==> config.mk <==
export PLATFORM = ihp-sg13g2
export DESIGN_NAME = accel_sequencer
export DESIGN_NICKNAME = d
export VERILOG_FILES = /design/src/rtl/accel_sequencer.sv
export SDC_FILE = /design/constraint.sdc
export NUM_CORES = 1
export LEC_CHECK = 0
export BUFFER_PORTS_ARGS = -buffer_cell sg13g2_buf_2
export CAP_MARGIN = 10
export CORE_MARGIN = 20
export CORE_UTILIZATION = 55
export CTS_CLUSTER_DIAMETER = 30
export DETAILED_ROUTE_END_ITERATION = 10
export PLACE_DENSITY = 0.78
export RECOVER_POWER = 100
export SYNTH_ARGS = -nofsm -noshare
export SYNTH_HDL_FRONTEND = slang
export SYNTH_SLANG_ARGS = --single-unit
==> constraint.sdc <==
create_clock -name CLK -period 1.7 [get_ports CLK]
set_input_delay 0.17 -clock CLK [delete_from_list [all_inputs] [get_ports CLK]]
set_output_delay 0.17 -clock CLK [all_outputs]
set_load 0.05 [all_outputs]
==> src/rtl/accel_sequencer.sv <==
// ADXL362 command sequencer: power-up wait, configuration writes, then periodic
// X/Y/Z register reads published as one coherent sample.
module accel_sequencer #(
  parameter int unsigned STARTUP_CYCLES = 500000,
  parameter int unsigned SAMPLE_PERIOD  = 1000000,
  parameter int unsigned TIMEOUT_CYCLES = 200000
) (
  input  logic       CLK,
  input  logic       RST_N,
  input  logic       ENABLE,
  input  logic       SPI_BUSY,
  input  logic       SPI_DONE,
  input  logic [7:0] SPI_RDATA,
  output logic       SPI_REQ,
  output logic [1:0] SPI_OP,
  output logic [7:0] SPI_ADDR,
  output logic [7:0] SPI_WDATA,
  output logic [7:0] X_DATA,
  output logic [7:0] Y_DATA,
  output logic [7:0] Z_DATA,
  output logic       SAMPLE_VALID,
  output logic       CONFIGURED,
  output logic       ERROR
);

  localparam int SW = (STARTUP_CYCLES > 1) ? $clog2(STARTUP_CYCLES) : 1;
  localparam int PW = (SAMPLE_PERIOD  > 1) ? $clog2(SAMPLE_PERIOD)  : 1;
  localparam int TW = (TIMEOUT_CYCLES > 1) ? $clog2(TIMEOUT_CYCLES) : 1;

  localparam logic [1:0] OP_RD = 2'b00;
  localparam logic [1:0] OP_WR = 2'b10;

  // Step index: two config writes followed by the three axis reads.
  localparam logic [2:0] STEP_CFG0 = 3'd0;
  localparam logic [2:0] STEP_CFG1 = 3'd1;
  localparam logic [2:0] STEP_RDX  = 3'd2;
  localparam logic [2:0] STEP_RDY  = 3'd3;
  localparam logic [2:0] STEP_RDZ  = 3'd4;

  typedef struct packed {
    logic [1:0] op;
    logic [7:0] addr;
    logic [7:0] wdata;
  } spi_txn_t;

  typedef enum logic [2:0] {
    ST_STARTUP, ST_ISSUE, ST_WAIT, ST_SAMPLE, ST_PUBLISH
  } state_e;

  state_e          state_q;
  logic [2:0]      step_q;
  logic [SW-1:0]   scnt_q;
  logic [PW-1:0]   pcnt_q;
  logic [TW-1:0]   tcnt_q;
  spi_txn_t        txn_q, txn_d;
  logic [7:0]      shx_q, shy_q;
  logic [7:0]      x_q, y_q, z_q;
  logic            valid_q, cfg_q, err_q;

  function automatic spi_txn_t txn_of(input logic [2:0] s);
    spi_txn_t t;
    case (s)
      STEP_CFG0: t = '{op: OP_WR, addr: 8'h2C, wdata: 8'h13};
      STEP_CFG1: t = '{op: OP_WR, addr: 8'h2D, wdata: 8'h02};
      STEP_RDX:  t = '{op: OP_RD, addr: 8'h08, wdata: 8'h00};
      STEP_RDY:  t = '{op: OP_RD, addr: 8'h09, wdata: 8'h00};
      STEP_RDZ:  t = '{op: OP_RD, addr: 8'h0A, wdata: 8'h00};
      default:   t = '0;
    endcase
    return t;
  endfunction

  // Descriptor for the step that follows the current one within a sequence.
  always_comb begin
    txn_d = txn_of(step_q + 3'd1);
  end

  always_ff @(posedge CLK or negedge RST_N) begin
    if (!RST_N) begin
      state_q <= ST_STARTUP;
      step_q  <= STEP_CFG0;
      scnt_q  <= '0;
      pcnt_q  <= '0;
      tcnt_q  <= '0;
      txn_q   <= '0;
      shx_q   <= '0;
      shy_q   <= '0;
      x_q     <= '0;
      y_q     <= '0;
      z_q     <= '0;
      valid_q <= 1'b0;
      cfg_q   <= 1'b0;
      err_q   <= 1'b0;
    end else begin
      valid_q <= 1'b0;
      unique case (state_q)
        ST_STARTUP: begin
          if (scnt_q == SW'(STARTUP_CYCLES - 1)) begin
            scnt_q  <= '0;
            step_q  <= STEP_CFG0;
            txn_q   <= txn_of(STEP_CFG0);
            state_q <= ST_ISSUE;
          end else begin
            scnt_q <= scnt_q + 1'b1;
          end
        end
        ST_ISSUE: begin
          if (!SPI_BUSY) begin
            tcnt_q  <= '0;
            state_q <= ST_WAIT;
          end
        end
        ST_WAIT: begin
          if (SPI_DONE) begin
            if (step_q == STEP_RDX) shx_q <= SPI_RDATA;
            if (step_q == STEP_RDY) shy_q <= SPI_RDATA;
            if (step_q == STEP_CFG1) begin
              cfg_q   <= 1'b1;
              pcnt_q  <= '0;
              state_q <= ST_SAMPLE;
            end else if (step_q == STEP_RDZ) begin
              // Z bypasses its shadow so all three axes land on the same edge.
              x_q     <= shx_q;
              y_q     <= shy_q;
              z_q     <= SPI_RDATA;
              valid_q <= 1'b1;
              state_q <= ST_PUBLISH;
            end else begin
              step_q  <= step_q + 3'd1;
              txn_q   <= txn_d;
              state_q <= ST_ISSUE;
            end
          end else if (tcnt_q == TW'(TIMEOUT_CYCLES - 1)) begin
            err_q   <= 1'b1;
            cfg_q   <= 1'b0;
            scnt_q  <= '0;
            pcnt_q  <= '0;
            step_q  <= STEP_CFG0;
            state_q <= ST_STARTUP;
          end else begin
            tcnt_q <= tcnt_q + 1'b1;
          end
        end
        ST_SAMPLE: begin
          if (ENABLE) begin
            if (pcnt_q == PW'(SAMPLE_PERIOD - 1)) begin
              pcnt_q  <= '0;
              step_q  <= STEP_RDX;
              txn_q   <= txn_of(STEP_RDX);
              state_q <= ST_ISSUE;
            end else begin
              pcnt_q <= pcnt_q + 1'b1;
            end
          end
        end
        ST_PUBLISH: state_q <= ST_SAMPLE;
        default:    state_q <= ST_STARTUP;
      endcase
    end
  end

  // Request is gated by BUSY in the same cycle so it is never raised into a busy master.
  assign SPI_REQ      = (state_q == ST_ISSUE) && !SPI_BUSY;
  assign SPI_OP       = txn_q.op;
  assign SPI_ADDR     = txn_q.addr;
  assign SPI_WDATA    = txn_q.wdata;
  assign X_DATA       = x_q;
  assign Y_DATA       = y_q;
  assign Z_DATA       = z_q;
  assign SAMPLE_VALID = valid_q;
  assign CONFIGURED   = cfg_q;
  assign ERROR        = err_q;

endmodule

==> results of run 1 <==
## critical path: stages, from the launching register on
cell      delay, ps
dfrbpq_1        260
buf_1           150
nor2b_2         190
nand2_1         140
nor4_1          260
nor2_2          140
buf_1           120
o21ai_1         110
o21ai_1          60
## power by group
| part | internal, uW | switching (uW) |
|---|---|---|
| Sequential | 4280 | 304 |
| Combinational | 623 | 1180 |
| Clock | 713 | 607 |
| Total | 5610 | 2090 |
## area by class of cell
type	instances	area [um^2]	area share [%]
clock buffer	17	392	3.61
clock inverter	1	5.44	0.0501
inverter	18	98.0	0.902
multi-input combinational	379	4090	37.7
sequential	111	5440	50.1
tie	9	65.3	0.601
timing repair buffer	103	773	7.12
## logic make-up after synthesis
kind of cell / Yosys count / synth area share (%)
buffers and inverters: 66 / 5.56
AND/OR/NAND/NOR: 222 / 20.7
multiplexers: 46 / 8.25
other: 1 / 0.0718
flip-flops: 111 / 53.8
XOR/XNOR: 25 / 3.59
AO/OA/AOI/OAI: 86 / 8.04
## sequential cells by signal (all words and copies together) (netlist names), 2 cells and up
name and count:
SPI_ADDR 3, SPI_WDATA 2, X_DATA 8, Y_DATA 8
Z_DATA 8, pcnt_q 20, scnt_q 19, shx_q 8
shy_q 8, state_q 3, step_q 3, tcnt_q 18
## Yosys cell counts, types with 2 or more instances
cell type    n  area [um^2]
and2_1      12          109
inv_1       18         98.0
nor2b_1      7         63.5
buf_2        9         81.6
nand2_1     42          305
nor2_1      39          283
and3_1       5         63.5
xor2_1      19          276
a21o_1       7         88.9
dfrbpq_1   111         5440
and4_1      12          174
mux2_1      46          835
buf_4        4         58.1
nand3_1     25          227
nand2b_1     9         81.6
a21oi_1     21          191
nor4_2       4         87.1
buf_8        2         47.2
nor3_1      14          127
xnor2_1      6         87.1
nand4_1     27          294
nor4_1      11          120
nor2_2       2         21.8
buf_1       32          232
o21ai_1     56          508
or2_1        7         63.5
## metrics by stage
step	cell area, um^2	cells	hold WS [ps]	util (%)
5_1_grt	10900	638	17.8	60.6
3_5_place_dp	10500	619	288	58.9
2_1_floorplan	10200	565	267	-
6_report	10900	638	39.5	60.6
4_1_cts	10900	637	24.7	61.1
3_3_place_gp	10500	619	286	58.9
## final timing paths
path	to	start	slack [ps]	cells after the start
setup / recovery	scnt_q[1]$_DFFE_PN0P_	state_q[1]$_DFFE_PN0P_	130	8
hold reg to reg	CONFIGURED$_DFFE_PN0P_	CONFIGURED$_DFFE_PN0P_	300	2
setup reg to reg	scnt_q[1]$_DFFE_PN0P_	state_q[1]$_DFFE_PN0P_	130	8
max in group asynchronous	X_DATA[1]$_DFFE_PN0P_	RST_N	900	4
min in group asynchronous	shx_q[7]$_DFFE_PN0P_	RST_N	180	1
hold / removal	Z_DATA[3]$_DFFE_PN0P_	SPI_RDATA[3]	40	2
## layer usage
metal | up-vias | wire length [um] | global-route usage [%]
Metal5 | - | 4 | 0
Metal1 | 2172 | - | -
Metal2 | 1989 | 9090 | 20.3
Metal4 | 2 | 609 | 0.0147
Metal3 | 108 | 7310 | 11.6
==> run_results.csv, run 1 <==
group,metric,value,unit
power,finalPower,7700,uW
cts,cts_sinks,111,
sta,drv_fanout,1,
die,start_util,56.5,%
die,taps,0,
critical_path,end_kind,"flop",
grt,grtUsageTotal,7.71,%
die,std_cell_rows,35,
worst_hold_path,hold_path_class,"input pin to flop",
placement,post-place-ws,133,ps
sta,period_needed,1570,ps
sta,clock_skew,5.36,ps
route,wirelength,17.0,mm
cts,cts_buffers,17,
outcome,status,"finished with violations",
outcome,violations,"fanout limit",
sta,setup_tns,0,ps
route,drt-pass1-iter-count,4,
cells_and_area,drive_gt1_share,5.96,%
grt,grt_pass1_wl,28.0,mm
grt,antenna_found_initial,0,
synth,ys_ff_latch,111,
placement,routabilityCongestion,0.518,
critical_path,cp.required,1920,ps
cts,clk_path_buf_depth,2,
cells_and_area,num-fill-cells,908,
cts,cts_max_level,4,
die,die_h,176,um
cells_and_area,num_antenna_cells,0,
cts,cts_resized,0,
die,die_w,176,um
die,fp.dieArea,30800,um^2
sta,hold_viol,0,
die,core-area,17900,um^2
synth,ys_types,36,
placement,io_buffers,49,
critical_path,critPathMaxFanout,8,
critical_path,worstSetupPathType,"flop to flop",
job,maxCapViolations,0,
route,drc,0,
sta,timing.final.max_slew_violations,0,
die,boundaryPins,59,
power,peakVddDrop,11.7,mV
sta,finalSetupViolCount,0,
grt,gr-total-overflow,0,
route,avgRoutedWirePerCell,26.7,um
synth,ys_seq_area_share,53.8,%
synth,netlist_instances,557,
cts,cts_tree,"built",
synth,ys_warn_count,1,
route,drtIter0Drc,234,
placement,dp_hpwl,13.1,mm
sta,fin_ws,132,ps
cells_and_area,fin_nets,652,
route,vias_per_cell,6.69,
sta,rsz0062_at_grt,"false",
synth,syn-cell-area,10100,um^2
cts,cts_post_setup_buffers_inserted,0,
route,via_count,4271,
cts,cts-root-buf,"buf_4",
critical_path,start_kind,"flop",
grt,grt_max_degree,17,
synth,synthFlopType,"dfrbpq_1",
cts,clk_pin_slew,40,ps
cells_and_area,final_cell_mix,"111 x dfrbpq_1, 89 x buf_1, 56 x o21ai_1, 46 x mux2_1, 42 x nand2_1",
critical_path,critPathArrivalTime,1780,ps
power,p_leak,0.496,uW
power,powerDensity,709,nW/um^2
grt,grt_pass1_vias,4353,
sta,worst_pin_slew,318,ps
cells_and_area,layout_commonest_cell,"dfrbpq_1",
cts,clock_latency,340,ps
sta,relSlewSlack,87.3,%
synth,syn_avg_cell_area,18.2,um^2
cts,hold_buffers,0,
cells_and_area,areaGrowthSynthToFinish,7.41,%
sta,period_share,92.2,%
route,ant_nets,0,
sta,fmax,638,MHz
Power figures use the tool's default switching activity.
==> run 2: changes to the inputs <==
--- a/config.mk
+++ b/config.mk
@@ -8,10 +8,10 @@
 export BUFFER_PORTS_ARGS = -buffer_cell sg13g2_buf_2
 export CAP_MARGIN = 10
 export CORE_MARGIN = 20
-export CORE_UTILIZATION = 55
+export CORE_UTILIZATION = 30
 export CTS_CLUSTER_DIAMETER = 30
 export DETAILED_ROUTE_END_ITERATION = 10
-export PLACE_DENSITY = 0.78
+export PLACE_DENSITY = 0.48
 export RECOVER_POWER = 100
 export SYNTH_ARGS = -nofsm -noshare
 export SYNTH_HDL_FRONTEND = slang
==> constraint.sdc (replaced) <==
create_clock -name CLK -period 1.6 [get_ports CLK]
set_input_delay 0.16 -clock CLK [delete_from_list [all_inputs] [get_ports CLK]]
set_output_delay 0.16 -clock CLK [all_outputs]
set_load 0.05 [all_outputs]
==> run 2 against run 1 <==
Effect of this change: the flow still finishes with violations (fanout limit); critical path depth fell by 1; sequential share of layout area fell by 2.1 points; hold slack improved by 27 ps; critical path type unchanged; highest routed layer is now Metal4.
==> run_results.csv, run 2 (same netlist as run 1, synthesis figures left out) <==
group,metric,value,unit
cts,cts_buffers,17,
sta,hold_viol,0,
job,maxCapViolations,0,
sta,setup_tns,0,ps
grt,grt_pass1_vias,4503,
cts,hold_buffers,0,
route,wl_metal3,8.83,mm
power,peakVddDrop,19.5,mV
route,vias_per_cell,6.53,
cts,clk_path_buf_depth,2,
route,wirelength,18.0,mm
grt,grtUsageTotal,4.86,%
sta,clock_skew,13.0,ps
outcome,violations,"fanout limit",
power,powerDensity,803,nW/um^2
placement,io_buffers,49,
sta,worst_pin_slew,358,ps
die,core-area,32600,um^2
placement,dp_hpwl,13.8,mm
critical_path,critPathMaxFanout,8,
sta,period_share,92.3,%
sta,fmax,677,MHz
outcome,status,"finished with violations",
sta,period_needed,1480,ps
route,drt-pass1-iter-count,4,
grt,gr-total-overflow,0,
cells_and_area,regMostFlops,"pcnt_q",
die,die_h,224,um
critical_path,cp.required,1780,ps
die,std_cell_rows,47,
cells_and_area,areaGrowthSynthToFinish,12.2,%
cts,cts_sinks,111,
power,p_leak,1.38,uW
route,ant_nets,0,
sta,rsz0062_at_grt,"false",
critical_path,cp_common_cell,"and4_1",
route,drc,0,
grt,grt_max_degree,17,
critical_path,end_kind,"flop",
sta,drv_fanout,1,
cts,clk_pin_slew,30,ps
cells_and_area,layout_commonest_cell,"dfrbpq_1",
critical_path,start_kind,"flop",
cells_and_area,fin_nets,667,
worst_hold_path,hold_path_class,"input pin to flop",
sta,relSlewSlack,85.7,%
grt,antenna_found_initial,0,
sta,holdWs,66.6,ps
cells_and_area,final_cell_mix,"111 x dfrbpq_1, 100 x buf_1, 56 x o21ai_1, 46 x mux2_1, 42 x nand2_1",
grt,grt_pass1_wl,28.8,mm
cells_and_area,num_antenna_cells,0,
cells_and_area,largest_reg_flops,20,
cts,clock_latency,300,ps
route,drtIter0Drc,142,
critical_path,cpPeakStageDelay,260,ps
route,route.layer.metal2.wl,8.90,mm
critical_path,cp_cell_sequence,"nand4_1 -> buf_2 -> nor2_1 -> and4_1 -> or2_1 -> and4_1 -> mux2_1",
die,taps,0,
placement,routabilityCongestion,0.540,
die,die_w,224,um
route,avgRoutedWirePerCell,27.5,um
die,start_util,31.0,%
critical_path,cp_slowest_cell,"dfrbpq_1",
sta,finalSetupViolCount,0,
cells_and_area,top_regs,"pcnt_q (20), scnt_q (19), tcnt_q (18)",
cells_and_area,drive_gt1_share,6.58,%
die,fp.dieArea,50000,um^2
sta,timing.final.max_slew_violations,0,
critical_path,critPathArrivalTime,1660,ps
cts,cts_max_level,4,
route,via_count,4265,
cts,cts-root-buf,"buf_8",
cts,cts_tree,"built",
die,boundaryPins,59,
route,wl_metal4,233,um
critical_path,worstSetupPathType,"flop to flop",
## run 2: power by group
part	internal [uW]	switching (uW)
Sequential	4550	324
Combinational	688	1260
Clock	1500	782
## run 2: layer usage
metal / vias to the layer above / share of wire (%) / GRT usage, %
Metal5: - / 0 / 0
Metal1: 2210 / - / -
Metal3: 46 / 49 / 8.63
Metal2: 2009 / 50 / 11.0
Metal4: 0 / 1.3 / 0
## run 2: area by class of cell
type,instances,area [um^2]
Inverter,18,98.0
Multi-Input combinational cell,379,4100
Tie cell,9,65.3
Clock buffer,17,749
Sequential cell,111,5440
Timing Repair Buffer,118,889
Clock inverter,1,5.44
Fill cell,2099,21200
## run 2: repair_timing
| item | 4_1_cts | 5_1_grt |
|---|---|---|
| endpoints found under the setup margin | 0 | 16 |
| resized for setup | 0 | 2 |
| setup buffers | 0 | 3 |
## run 2: final timing paths
| kind | start | to | slack (ps) | cells past startpoint |
|---|---|---|---|---|
| min | SPI_RDATA[2] | Z_DATA[2]$_DFFE_PN0P_ | 70 | 2 |
| max in group asynchronous | RST_N | scnt_q[2]$_DFFE_PN0P_ | 780 | 3 |
| min in group asynchronous | RST_N | pcnt_q[12]$_DFFE_PN0P_ | 290 | 1 |
| max | pcnt_q[0]$_DFFE_PN0P_ | SPI_WDATA[0]$_DFFE_PN0P_ | 120 | 7 |
| min reg2reg | tcnt_q[8]$_DFFE_PN0P_ | tcnt_q[8]$_DFFE_PN0P_ | 300 | 2 |
| max reg2reg | pcnt_q[0]$_DFFE_PN0P_ | SPI_WDATA[0]$_DFFE_PN0P_ | 120 | 7 |
## run 2: per-stage QoR
step                      worst slack (ps)  total power, uW  instances  utilization (%)  area, um^2
after floorplan                        177             6380        565                -       10200
after global placement                 127             6890        632             32.7       10600
after detailed placement              88.8             6920        632             32.7       10600
after CTS                             76.6             9230        650             35.0       11400
after global routing                  7.60             9500        653             34.8       11300
final                                  123             9100        653             34.8       11300
## run 2: critical path, delay by kind of cell (launching register included)
| kind | cells | cell delay [ps] |
|---|---|---|
| buf+inv | 1 | 120 |
| flops | 1 | 260 |
| simple gates | 5 | 810 |
| mux | 1 | 170 |
==> run 3: changes to the inputs <==
--- a/config.mk
+++ b/config.mk
@@ -13,6 +13,7 @@
 export DETAILED_ROUTE_END_ITERATION = 10
 export PLACE_DENSITY = 0.48
 export RECOVER_POWER = 100
+export REMOVE_ABC_BUFFERS = 1
 export SYNTH_ARGS = -nofsm -noshare
 export SYNTH_HDL_FRONTEND = slang
 export SYNTH_SLANG_ARGS = --single-unit
==> constraint.sdc (replaced) <==
create_clock -name CLK -period 1.6 [get_ports CLK]
set_input_delay 0.16 -clock CLK [delete_from_list [all_inputs] [get_ports CLK]]
set_output_delay 0.16 -clock CLK [all_outputs]
set_load 0.02 [all_outputs]
==> run 3 against run 2 <==
Effect of this change: the run still ends with fanout limit unresolved; global-route usage grew 0.17 points; utilization down 0.067 points; cell count down 0.61%; die area stayed put; non-clock buffer count decreased by 4; count of clock-buffer cells in the layout stayed put; clock skew shrank 8.8 ps; total power fell by 2.8%; sequential share of layout area increased by 0.092 points; critical path type unchanged; highest routed layer unchanged.
==> run_results.csv, run 3 (same netlist as run 1, synthesis figures left out) <==
group,metric,value,unit
sta,finalSetupViolCount,0,
cells_and_area,layoutNonFillerInstCount,649,
sta,fmax,683,MHz
cells_and_area,layout_commonest_cell,"dfrbpq_1",
grt,grt_pass1_wl,29.6,mm
grt,grt_max_degree,17,
cts,hold_buffers,0,
cts,cts_tree,"built",
placement,io_buffers,49,
cells_and_area,largest_reg_flops,20,
die,taps,0,
die,fp.dieArea,50000,um^2
power,finalPower,8850,uW
critical_path,critPathArrivalTime,1650,ps
sta,period_needed,1460,ps
power,peakVddDrop,11.5,mV
cells_and_area,fin_nets,663,
die,std_cell_rows,47,
die,core-area,32600,um^2
sta,clock_skew,4.25,ps
grt,grt_pass1_vias,4553,
cells_and_area,utilization,34.8,%
critical_path,cp.required,1790,ps
sta,hold_viol,0,
job,maxCapViolations,0,
critical_path,cp_slowest_cell,"nor4_1",
die,boundaryPins,59,
route,wirelength,18.0,mm
outcome,violations,"fanout limit",
cts,clock_latency,300,ps
placement,routabilityCongestion,0.527,
critical_path,start_kind,"flop",
critical_path,path_buf_inv,0,
die,die_w,224,um
cts,cts-root-buf,"buf_8",
critical_path,worstSetupPathType,"flop to flop",
route,drc,0,
route,wl_metal4,175,um
route,vias_per_cell,6.39,
cts,cts_buffers,17,
power,p_leak,1.38,uW
outcome,status,"finished with violations",
cells_and_area,areaGrowthSynthToFinish,12.0,%
route,wl_metal3,8.07,mm
grt,antenna_found_initial,0,
sta,drv_fanout,1,
critical_path,cp_cell_sequence,"nand4_1 -> nor4_1 -> nand3_1 -> or2_1 -> a21o_1 -> a21o_1",
cells_and_area,top_regs,"pcnt_q (20), scnt_q (19), tcnt_q (18)",
sta,fin_ws,137,ps
route,route.layer.metal2.wl,9.73,mm
placement,dp_hpwl,13.8,mm
route,avgRoutedWirePerCell,27.7,um
power,powerDensity,781,nW/um^2
route,via_count,4148,
placement,post-place-ws,129,ps
sta,timing.final.max_slew_violations,0,
die,start_util,31.0,%
route,drt-pass1-iter-count,4,
grt,grtUsageTotal,5.02,%
worst_hold_path,hold_path_class,"input pin to flop",
cells_and_area,final_cell_mix,"111 x dfrbpq_1, 96 x buf_1, 56 x o21ai_1, 46 x mux2_1, 42 x nand2_1",
placement,dp_cells,631,
critical_path,cpPeakStageDelay,360,ps
critical_path,end_kind,"flop",
critical_path,critPathMaxFanout,7,
die,die_h,224,um
cells_and_area,regMostFlops,"pcnt_q",
cts,clk_pin_slew,30,ps
cells_and_area,num_antenna_cells,0,
cts,cts_sinks,111,
route,drtIter0Drc,105,
sta,rsz0062_at_grt,"false",
critical_path,cp_common_cell,"a21o_1",
grt,gr-total-overflow,0,
sta,period_share,91.5,%
critical_path,critical_path.top_delay_family,"simple AND/OR/NAND/NOR gates",
sta,worst_pin_slew,356,ps
sta,relSlewSlack,85.8,%
cts,clk_path_buf_depth,2,
route,ant_nets,0,
cts,cts_max_level,4,
cells_and_area,drive_gt1_share,6.78,%
## run 3: cell count changes in the layout (fill, tap and decap cells not counted), sizes merged
cell and change:
buf -4
## run 3: layout make-up
cell class                 count  area [um^2]
fill                        2085        21300
sequential                   111         5440
multi-input combinational    379         4110
timing repair buffer         114          860
clock buffer                  17          749
inverter                      18         98.0
tie                            9         65.3
clock inverter                 1         5.44
## run 3: worst register-to-register path, delay by kind of cell (launching register included)
kind            cells  stage delay (ps)
compound gates      2              220
flops               1              250
simple gates        4              880
## run 3: report_power, final
group / internal [uW] / switching, uW
combinational: 679 / 989
sequential: 4560 / 336
clock: 1500 / 780
## run 3: repair_timing
action,in CTS,in global routing
setup buffers,0,0
endpoints found under the setup margin,0,15
resized for setup,0,4
## run 3: layer usage
layer   vias up  part of all wire [%]  track usage [%]
Metal1     2208                     -                -
Metal5        -                     0                0
Metal3       43                    45             8.07
Metal2     1897                    54             12.5
Metal4        0                  0.97                0
## run 3: final timing paths
check | startpoint | to | slack (ps) | depth (start not counted)
setup reg to reg | scnt_q[0]$_DFFE_PN0P_ | scnt_q[18]$_DFFE_PN0P_ | 140 | 6
max in group asynchronous | RST_N | state_q[1]$_DFFE_PN0P_ | 860 | 3
min in group asynchronous | RST_N | scnt_q[9]$_DFFE_PN0P_ | 190 | 1
hold / removal | SPI_RDATA[5] | shx_q[5]$_DFFE_PN0P_ | 70 | 2
hold reg to reg | tcnt_q[8]$_DFFE_PN0P_ | tcnt_q[8]$_DFFE_PN0P_ | 300 | 2
setup / recovery | scnt_q[0]$_DFFE_PN0P_ | scnt_q[18]$_DFFE_PN0P_ | 140 | 6
## run 3: stage by stage
step / TNS, ps / area, um^2 / hold WS [ps]
2_1_floorplan: -27430 / 9710 / 257
3_3_place_gp: 0 / 10600 / 287
3_5_place_dp: 0 / 10600 / 290
4_1_cts: 0 / 11400 / 42.6
5_1_grt: 0 / 11300 / 41.1
6_report: 0 / 11300 / 66.8
